**config.mk**
```make
export PLATFORM = asap7
export DESIGN_NAME = inst_fetch_unit
export DESIGN_NICKNAME = d
export VERILOG_FILES = /design/src/rtl/inst_fetch_unit_pkg.sv /design/src/rtl/inst_fetch_unit_skid_buffer.sv /design/src/rtl/inst_fetch_unit.sv
export SDC_FILE = /design/constraint.sdc
export NUM_CORES = 2
export LEC_CHECK = 0
export BUFFER_PORTS_ARGS = -buffer_cell BUFx2_ASAP7_75t_R
export CAP_MARGIN = 20
export CORE_ASPECT_RATIO = 1.5
export CORE_MARGIN = 1
export CORE_UTILIZATION = 65
export CORNER = BC
export DETAILED_ROUTE_END_ITERATION = 10
export GPL_TIMING_DRIVEN = 1
export PLACE_DENSITY = 0.83
export REMOVE_ABC_BUFFERS = 1
export SYNTH_ARGS = -nofsm -noshare
export SYNTH_HDL_FRONTEND = slang
export SYNTH_SLANG_ARGS = --single-unit
```
**constraint.sdc**
```tcl
# times in ps, capacitances in fF
create_clock -name clk -period 410 [get_ports clk]
set_input_delay 0 -clock clk [delete_from_list [all_inputs] [get_ports clk]]
set_output_delay 0 -clock clk [all_outputs]
set_load 2 [all_outputs]
```
**src/rtl/inst_fetch_unit_pkg.sv**
```systemverilog
// ==========================================================================
// inst_fetch_unit_pkg : instruction field layout, HALT opcode, fetch FSM states
// Rev 1.0
// ==========================================================================
`default_nettype none

package inst_fetch_unit_pkg;

   localparam int unsigned INST_SIZE       = 32;
   localparam logic [5:0]  HALT_OP_DEFAULT = 6'h3F;

   // op [31:26], imm [25:12], arg3..arg0 3-bit fields packed down to bit 0
   typedef struct packed {
      logic [5:0]  op;
      logic [13:0] imm;
      logic [2:0]  arg3;
      logic [2:0]  arg2;
      logic [2:0]  arg1;
      logic [2:0]  arg0;
   } inst_fields_t;

   typedef enum logic [1:0] {
      ST_IDLE  = 2'd0,
      ST_RUN   = 2'd1,
      ST_DRAIN = 2'd2
   } fetch_state_e;

   function automatic logic [5:0] inst_op(input logic [INST_SIZE-1:0] word);
      inst_fields_t f;
      f = inst_fields_t'(word);
      return f.op;
   endfunction

endpackage

`default_nettype wire

```
**src/rtl/inst_fetch_unit_skid_buffer.sv**
```systemverilog
// ==========================================================================
// inst_skid_buffer : 2-entry fall-through FIFO, valid/ready both sides, sync flush
// Rev 1.0
// ==========================================================================
`default_nettype none

module inst_skid_buffer #(
   parameter int unsigned W = 32
) (
   input  logic         clk,
   input  logic         rst,
   input  logic         flush_i,
   input  logic         in_valid_i,
   output logic         in_ready_o,
   input  logic [W-1:0] in_data_i,
   output logic         out_valid_o,
   input  logic         out_ready_i,
   output logic [W-1:0] out_data_o,
   output logic [1:0]   count_o
);

   logic [W-1:0] slot_q [2];
   logic         rd_ptr_q;
   logic         wr_ptr_q;
   logic [1:0]   count_q;

   logic w_empty;
   logic w_bypass;
   logic w_push;
   logic w_pop;

   // An empty buffer passes the incoming word straight through so a
   // returning read reaches the decoder in the cycle it comes back.
   assign w_empty     = (count_q == 2'd0);
   assign in_ready_o  = (count_q != 2'd2);
   assign out_valid_o = !w_empty || in_valid_i;
   assign out_data_o  = w_empty ? in_data_i : slot_q[rd_ptr_q];
   assign w_bypass    = w_empty && out_ready_i;
   assign w_push      = in_valid_i && in_ready_o && !w_bypass;
   assign w_pop       = !w_empty && out_ready_i;
   assign count_o     = count_q;

   always_ff @(posedge clk) begin
      if (rst || flush_i) begin
         count_q  <= 2'd0;
         rd_ptr_q <= 1'b0;
         wr_ptr_q <= 1'b0;
      end else begin
         if (w_push) wr_ptr_q <= ~wr_ptr_q;
         if (w_pop)  rd_ptr_q <= ~rd_ptr_q;
         count_q <= count_q + {1'b0, w_push} - {1'b0, w_pop};
      end
   end

   always_ff @(posedge clk) begin
      if (w_push) slot_q[wr_ptr_q] <= in_data_i;
   end

endmodule

`default_nettype wire

```
**src/rtl/inst_fetch_unit.sv**
```systemverilog
// ==========================================================================
// inst_fetch_unit : per-PE fetch (local imem, PC walk, redirect, HALT); option FETCH_LOOP_EN
// Rev 1.0
// ==========================================================================
`default_nettype none

module inst_fetch_unit
   import inst_fetch_unit_pkg::*;
#(
   parameter int unsigned DEPTH   = 64,
   parameter int unsigned AW      = $clog2(DEPTH),
   parameter logic [5:0]  HALT_OP = HALT_OP_DEFAULT
) (
   input  logic                 clk,
   input  logic                 rst,
   input  logic                 cfg_we,
   input  logic [AW-1:0]        cfg_addr,
   input  logic [INST_SIZE-1:0] cfg_data,
   output logic                 cfg_err,
   input  logic                 start,
   input  logic                 br_valid,
   input  logic [AW-1:0]        br_target,
   output logic                 inst_valid,
   input  logic                 inst_ready,
   output logic [INST_SIZE-1:0] inst_data,
   output logic [AW-1:0]        inst_pc,
   output logic                 busy,
   output logic                 done
`ifdef FETCH_LOOP_EN
   ,
   input  logic [15:0]          loop_cnt
`endif
);

   localparam int unsigned BW = AW + INST_SIZE;

   fetch_state_e         state_q, state_d;
   logic [AW-1:0]        pc_q, pc_d;
   logic                 inflight_q;
   logic [INST_SIZE-1:0] rdata_q;
   logic [AW-1:0]        rd_pc_q;
   logic                 cfg_err_q;
   logic [INST_SIZE-1:0] mem [DEPTH];

   logic          w_redirect;
   logic          w_ret_halt;
   logic          w_loop;
   logic          w_push;
   logic          w_issue;
   logic          w_accept;
   logic          w_done;
   logic          w_buf_in_ready;
   logic          w_buf_valid;
   logic [BW-1:0] w_buf_data;
   logic [1:0]    w_buf_count;

   assign w_redirect = br_valid && (state_q != ST_IDLE);
   assign w_ret_halt = inflight_q && (inst_op(rdata_q) == HALT_OP);

`ifdef FETCH_LOOP_EN
   logic [15:0] iter_q;

   assign w_loop = w_ret_halt && (iter_q < loop_cnt);

   always_ff @(posedge clk) begin
      if (rst) begin
         iter_q <= 16'd0;
      end else if ((state_q == ST_IDLE) && start) begin
         iter_q <= 16'd0;
      end else if (w_loop && !w_redirect) begin
         iter_q <= iter_q + 16'd1;
      end
   end
`else
   assign w_loop = 1'b0;
`endif

   // Returning words are only kept in RUN; anything after HALT, or cancelled
   // by a redirect, or a looped-back HALT, is dropped here.
   assign w_push  = inflight_q && (state_q == ST_RUN) && !w_redirect && !w_loop
                    && w_buf_in_ready;
   assign w_issue = (state_q == ST_RUN) && !w_redirect && !w_ret_halt
                    && ((w_buf_count + {1'b0, inflight_q}) < 2'd2);

   assign w_accept = w_buf_valid && inst_ready;
   assign w_done   = w_accept && (state_q != ST_IDLE) && !w_redirect
                     && (inst_op(w_buf_data[INST_SIZE-1:0]) == HALT_OP);

   always_comb begin
      state_d = state_q;
      pc_d    = pc_q;
      unique case (state_q)
         ST_IDLE: begin
            if (start) begin
               state_d = ST_RUN;
               pc_d    = '0;
            end
         end
         ST_RUN, ST_DRAIN: begin
            if (w_redirect) begin
               state_d = ST_RUN;
               pc_d    = br_target;
            end else begin
               if (w_issue) pc_d = pc_q + AW'(1);
               // A HALT that falls through and is taken at once skips DRAIN.
               if (w_loop)          pc_d    = '0;
               else if (w_done)     state_d = ST_IDLE;
               else if (w_ret_halt) state_d = ST_DRAIN;
            end
         end
         default: state_d = ST_IDLE;
      endcase
   end

   always_ff @(posedge clk) begin
      if (rst) begin
         state_q    <= ST_IDLE;
         pc_q       <= '0;
         inflight_q <= 1'b0;
         cfg_err_q  <= 1'b0;
      end else begin
         state_q    <= state_d;
         pc_q       <= pc_d;
         inflight_q <= w_issue;
         cfg_err_q  <= cfg_we && (state_q != ST_IDLE);
      end
   end

   always_ff @(posedge clk) begin
      if (cfg_we && (state_q == ST_IDLE)) mem[cfg_addr] <= cfg_data;
      if (w_issue) begin
         rdata_q <= mem[pc_q];
         rd_pc_q <= pc_q;
      end
   end

   inst_skid_buffer #(
      .W (BW)
   ) u_skid (
      .clk         (clk),
      .rst         (rst),
      .flush_i     (w_redirect),
      .in_valid_i  (w_push),
      .in_ready_o  (w_buf_in_ready),
      .in_data_i   ({rd_pc_q, rdata_q}),
      .out_valid_o (w_buf_valid),
      .out_ready_i (inst_ready),
      .out_data_o  (w_buf_data),
      .count_o     (w_buf_count)
   );

   assign inst_valid = w_buf_valid;
   assign inst_data  = w_buf_valid ? w_buf_data[INST_SIZE-1:0] : '0;
   assign inst_pc    = w_buf_valid ? w_buf_data[BW-1:INST_SIZE] : '0;
   assign busy       = (state_q != ST_IDLE);
   assign done       = w_done;
   assign cfg_err    = cfg_err_q;

endmodule

`default_nettype wire
```
# Word-level counts from Yosys, hierarchy flattened
# Memories as Yosys holds them, arrays and structs flattened. A register that Yosys moved wholly into a read port is not among the register bits.
# Cells that the tools add are included.
totals:
  ff_bits: 20
  latchBits: 0
  mem_bits_rw: 2124
  mem_bits_ro: 0
  in_bits: 50
  out_inout_bits: 42
  word_cells: 74
  mem_count: 2
memory_table:
  columns: ["memory", "depth", "width", "read_ports", "rd_ports_with_merged_regs", "write_ports", "line", "source"]
  rows:
  - ["mem", 64, 32, 1, 1, 1, "inst_fetch_unit.sv:43", "logic [INST_SIZE-1:0] mem [DEPTH];"]
  - ["u_skid.slot_q", 2, 38, 1, 1, 1, "inst_fetch_unit_skid_buffer.sv:22", "logic [W-1:0] slot_q [2];"]
op_classes:
  n_addsub: 4
  mul: 0
  n_div: 0
  n_lt_le_gt_ge: 1
  n_eq_ne: 8
  shifts: 0
  mux: 18
  n_bitwise: 2
  n_reduce_logical: 31
op_table:
  columns: ["op", "n"]
  rows:
  - ["2-to-1 mux 38 bit", 1]
  - ["2-to-1 mux 32 bit", 1]
  - ["2-to-1 mux 6 bit", 4]
  - ["logical AND 1 bit", 18]
  - ["== test 6 bit (second input constant)", 2]
  - ["one-hot mux 6 bit (2 select lines)", 1]
  - ["2-to-1 mux 2 bit", 4]
  - ["adder 6 x 1 -> 6 bit (second input constant)", 1]
  - ["2-to-1 mux 1 bit", 6]
  - ["adder 2 x 1 -> 2 bit", 2]
  - ["zero test 1 bit", 4]
  - ["zero test 2 bit", 2]
  - ["inequality test 2 bit (second input constant)", 2]
  - ["inequality test 4 x 3 -> 1 bit (second input constant)", 1]
  - ["one-hot mux 2 bit (2 select lines)", 1]
  - ["nonzero test 2 bit", 2]
  - ["inequality test 3 x 2 -> 1 bit (second input constant)", 1]
  - ["AND reduction 3 bit", 1]
  - ["== test 2 x 1 -> 1 bit (second input constant)", 1]
  - ["== test 2 bit (second input constant)", 1]
  - ["logical OR 1 bit", 2]
  - ["less-than comparator 2 bit (second input constant)", 1]
  - ["NOT 1 bit", 2]
  - ["AND reduction 2 bit", 1]
  - ["2 further kinds", 2]

# Depth between registers and ports, before layout
logic_depth:
  depth_word: 13
  mapped_depth: 10
  ltp_nobuf: 7

# By module
# Synthesis repeated with hierarchy kept, for this count alone.
hier_totals:
  cells_unflattened: 11576
  area_unflattened_um2: 1443.930
modules_own_cells:
  columns: ["module", "n_inst", "cells_each", "area_per_inst_um2"]
  rows:
  - ["inst_fetch_unit", 1, 11081, 1384.867]
  - ["inst_skid_buffer", 1, 495, 59.064]

# Worst setup path after synthesis
# OpenSTA, ideal clock, no wires.
synth_path:
  kind: "register -> register"
  start: "register state_q[0]"
  end: "memory mem[58][10]"
  setup_time_ps: 15.2
  arrival_time_ps: 230.2
  t_required_ps: 394.8
  path_slack_ps: 164.6
  stages_incl_launch_ff: 10
  n_path_buf: 3
  path_cell_list: "DFFHQNx1 > NAND2x2 > INVx2 > AND3x1 > BUFx3 > AND3x1 > AND4x1 > BUFx3 > BUFx2 > AO21x1"
synth_via:
  elab_chain_cells: 4
synth_rtl:
  columns: ["item", "line", "source"]
  rows:
  - ["from (decl)", "inst_fetch_unit.sv:37", "fetch_state_e state_q, state_d;"]
  - ["from (signal assigned)", "inst_fetch_unit.sv:122", "state_q <= state_d;"]
  - ["zero test 2 bit", "inst_fetch_unit.sv:130", "if (cfg_we && (state_q == ST_IDLE)) mem[cfg_addr] <= cfg_data;"]
  - ["logical AND 1 bit", "inst_fetch_unit.sv:130", null]
  - ["2-to-1 mux 1 bit", "inst_fetch_unit.sv:130", null]
  - ["2-to-1 mux 1 bit (not written as such)", "inst_fetch_unit.sv:130", null]
  - ["to (decl)", "inst_fetch_unit.sv:43", null]
# No other way between the ends.

# Final worst setup path
layout_path:
  start: "register u_skid.count_q[1] (netlist: u_skid.count_o[1])"
  end: "output port done"
layout_via:
  elab_chain_cells: 7
  word_cells_on_any_way: 11
  classes_between: "2 x eq/ne; 1 x mux; 8 x reduce/logical"
layout_rtl:
  columns: ["item", "line", "source"]
  rows:
  - ["from (decl)", "inst_fetch_unit_skid_buffer.sv:25", "logic [1:0] count_q;"]
  - ["from (signal assigned)", "inst_fetch_unit_skid_buffer.sv:51", "count_q <= count_q + {1'b0, w_push} - {1'b0, w_pop};"]
  - ["inequality test 2 bit / zero test 2 bit (equally long branches)", "inst_fetch_unit_skid_buffer.sv:35, inst_fetch_unit_skid_buffer.sv:34", null]
  - ["logical AND 1 bit / zero test 1 bit (equally long branches)", "inst_fetch_unit.sv:81, inst_fetch_unit_skid_buffer.sv:36", null]
  - ["logical OR 1 bit", "inst_fetch_unit_skid_buffer.sv:36", "assign out_valid_o = !w_empty || in_valid_i;"]
  - ["logical AND 1 bit", "inst_fetch_unit.sv:85", "assign w_accept = w_buf_valid && inst_ready;"]
  - ["logical AND 1 bit (2 in series)", "inst_fetch_unit.sv:86", "assign w_done = w_accept && (state_q != ST_IDLE) && !w_redirect"]
  - ["logical AND 1 bit (*)", "inst_fetch_unit.sv:87", "&& (inst_op(w_buf_data[INST_SIZE-1:0]) == HALT_OP);"]
  - ["to (decl)", "inst_fetch_unit.sv:28", "output logic done"]
# Mark *: on every way between the ends. The rest lies on a longest branch, timed or not.

==> results.toml <==
[place]
place.detailed.hpwl_um = 21130
port-buffer-count = 91
place_congestion = 0.6052

[setup_path]
path_class = "reg -> out"
cp.required_ps = 410
arrival_ps = 380
worstPathMaxFanout = 30
end_kind = "primary output"
worstSetupStartpointType = "register"

[cells_and_area]
nNetsFinal = 11250
n_antenna_cell = 0
drive_gt1_frac = 0.1958
area_growth_pct = 3.186

[die]
die_w_um = 40.48
die_h_um = 59.71
core-area_um2 = 2211
ios = 92
rows = 213
initial_core_util = 0.6528
dieArea_um2 = 2417

[routing]
dr.pass1.iters = 4
drtIter0Drc = 2688
drc = 0
wirelength_um = 34550
postRouteAntennaNets = 0
vias_per_cell = 8.417
wl_per_cell_um = 2.927
vias = 99380

[synth]
synthArstFlopShare = 0
yosys.area_share.xor_xnor = 0.0007778
synth_comb_area_leader = "compound AO/OA/AOI/OAI gates"
synth_cells = 11500
synth_area_um2 = 1443
synthSimpleGateAreaFrac = 0.2352
synthAdderAreaFrac = 0
ys.flop_type = "DFFHQNx1"
synth_compound_area_frac = 0.2372
synth_cell_types = 34
yosysWarningCount = 1
syn_avg_cell_area_um2 = 0.1255
synth-seq-cells = 2177
seq_area_frac_synth = 0.4398

[power_and_ir_drop]
finalPower_mw = 22.50
power_density_nw_per_um2 = 15110
ir_drop_v = 0.006129
total_leakage_power_nw = 968.9

[clock_network]
cts_htree_levels = 3
cts_setup_buffers = 0
cts.clk_slew.worst_paths_ps = 16
cts_made_buffers = 96
cts_buffer_depth = 3
root_buffer = "BUFx16f"
cts_tree = "done"
worstSkewPairLatency_ps = 94
clock_sinks = 2177

[sta]
rsz0062_at_grt = "no"
hold-worst-slack_ps = 7.133
fin_skew_ps = 17.06
tightest_slew_ps = 278.2
setup_violations = 0
fmax_mhz = 2629
maxSlewHeadroom = 0.1306
finalHoldViolCount = 0
min_period_ps = 380.4
slew_violations = 0
fin_crit_sh = 0.9277
timing.setup.tns_ps = 0

[global_routing]
grt_pass1_vias = 88830
grt_util_all_layers = 0.1655
grt_max_degree = 108
overflow = 0
grt_pass1_wl_um = 50630

[job]
cap_violations = 0

[min_path]
hold_path.class = "in -> reg"

[outcome]
outcome = "finished clean"
==> final cells by class <==
class | instances | area, µm²
fillers | 10540 | 721.8
well taps | 533 | 15.54
clock inverters | 24 | 2.100
multi-input cells | 7314 | 683.8
flip-flops and latches | 2177 | 634.9
inverters | 894 | 39.35
clock buffers | 153 | 51.38
repair buffers | 712 | 62.23
==> worst max-delay path, cell delays in order (launching register included) <==
cell,delay (ps)
DFFHQNx1,52
NAND2x1,81
OA211x2,36
AO21x1,15
AND4x1,24
AND4x1,35
BUFx2,22
==> cell usage after synthesis, types with 3 or more instances <==
library cell | count | area (µm²)
OR2x2 | 15 | 1.312
OA211x2 | 840 | 97.98
AOI21x1 | 25 | 2.916
AOI22x1 | 3 | 0.4374
DFFHQNx1 | 2177 | 634.8
BUFx3 | 224 | 19.60
NOR2x1 | 2066 | 180.7
INVx1 | 890 | 38.93
AND2x2 | 85 | 7.436
OAI22x1 | 3 | 0.4374
AO22x1 | 15 | 1.968
INVx2 | 3 | 0.1750
OR4x1 | 129 | 13.17
BUFx2 | 862 | 62.84
BUFx4f | 10 | 1.166
AO33x2 | 134 | 19.54
BUFx6f | 17 | 2.479
OR3x1 | 140 | 12.25
OA22x2 | 24 | 3.499
OR5x1 | 11 | 1.283
OAI21x1 | 8 | 0.9331
AND3x1 | 73 | 6.386
AO21x1 | 2206 | 193.0
AO222x2 | 10 | 1.750
XNOR2x2 | 7 | 1.123
AND4x1 | 10 | 1.021
AO32x1 | 17 | 1.983
OA21x2 | 154 | 15.72
NAND2x1 | 1322 | 115.6
AO221x1 | 15 | 2.187
==> timing repair <==
| action | 4_1_cts | 5_1_grt |
|---|---|---|
| endpoints found under the hold margin | 1877 | 0 |
| hold buffers | 329 | 0 |
| gates resized for setup | 0 | 0 |
==> power by group <==
| group | internal (mW) | leakage, nW | switching, mW |
|---|---|---|---|
| Clock | 3.75 | 53.7 | 2.80 |
| Combinational | 2.55 | 615 | 1.86 |
| Sequential | 10.4 | 300 | 1.19 |
| Total | 16.7 | 969 | 5.85 |
==> metal layers <==
layer  vias to the layer above  global-route usage  wire, µm
M5                          26             0.02905       894
M4                         655             0.04025      5096
M3                        7557              0.3719     18000
M6                           2                   0        28
M2                       53820              0.3585     10530
M7                           -           0.0003419         8
M1                       37320                   -         -
==> registers in the layout, indices dropped and copies added, names as in the netlist, named ones only <==
register	flops
state_q	2
u_skid.wr_ptr_q	1
mem	2048
rdata_q	32
u_skid.rd_ptr_q	1
cfg_err	1
pc_q	6
u_skid.slot_q	76
u_skid.count_o	2
rd_pc_q	6
inflight_q	1
==> cells by family (layout without fill, tap and decap cells) <==
family | Yosys count | count (layout)
and+or+nand+nor | 3853 | 3853
buffers and inverters | 2008 | 1783
xor gates and xnor gates | 7 | 7
AOI/OAI and AO/OA | 3454 | 3454
DFF | 2177 | 2177
==> path summary, 6_finish.rpt <==
kind / cells after the start / endpoint / from / slack [ps]
max reg2reg: 7 / rdata_q[25]$_DFFE_PP_ / pc_q[0]$_SDFFE_PP0P_ / 34
max: 6 / done / u_skid.count_o[1]$_SDFF_PP0_ / 30
min reg2reg: 1 / u_skid.slot_q[1][36]$_DFFE_PP_ / u_skid.slot_q[1][36]$_DFFE_PP_ / 37
min: 5 / mem[22][22]$_DFFE_PP_ / cfg_data[22] / 7
==> per-stage QoR <==
| step | cells | instance area, µm² | util | setup slack (ps) |
|---|---|---|---|---|
| after floorplan | 10390 | 1357 | - | -7454 |
| after global placement | 11300 | 1412 | 0.6385 | 60.12 |
| after detailed placement | 11300 | 1412 | 0.6385 | 62.29 |
| after CTS | 11810 | 1489 | 0.6736 | 14.62 |
| after global routing | 11810 | 1489 | 0.6736 | 17.74 |
| final | 11810 | 1489 | 0.6736 | 29.63 |
==> cell usage in the layout (no fill, tap or decap), drive strengths merged <==
cell type,instances
OA211,840
INV,918
NOR3,1
OA22,24
AO33,134
AND3,73
XNOR2,7
AND4,10
OR5,11
OAI21,8
AO222,10
AO32,17
OA21,154
AOI21,25
NAND2,1323
OR4,129
OR3,140
OAI22,3
AO221,15
NOR2,2066
AO21,2206
AND2,85
OR2,15
BUF,865
DFFHQN,2177
AO22,15
AOI22,3
(Power assumes the default switching activity.)
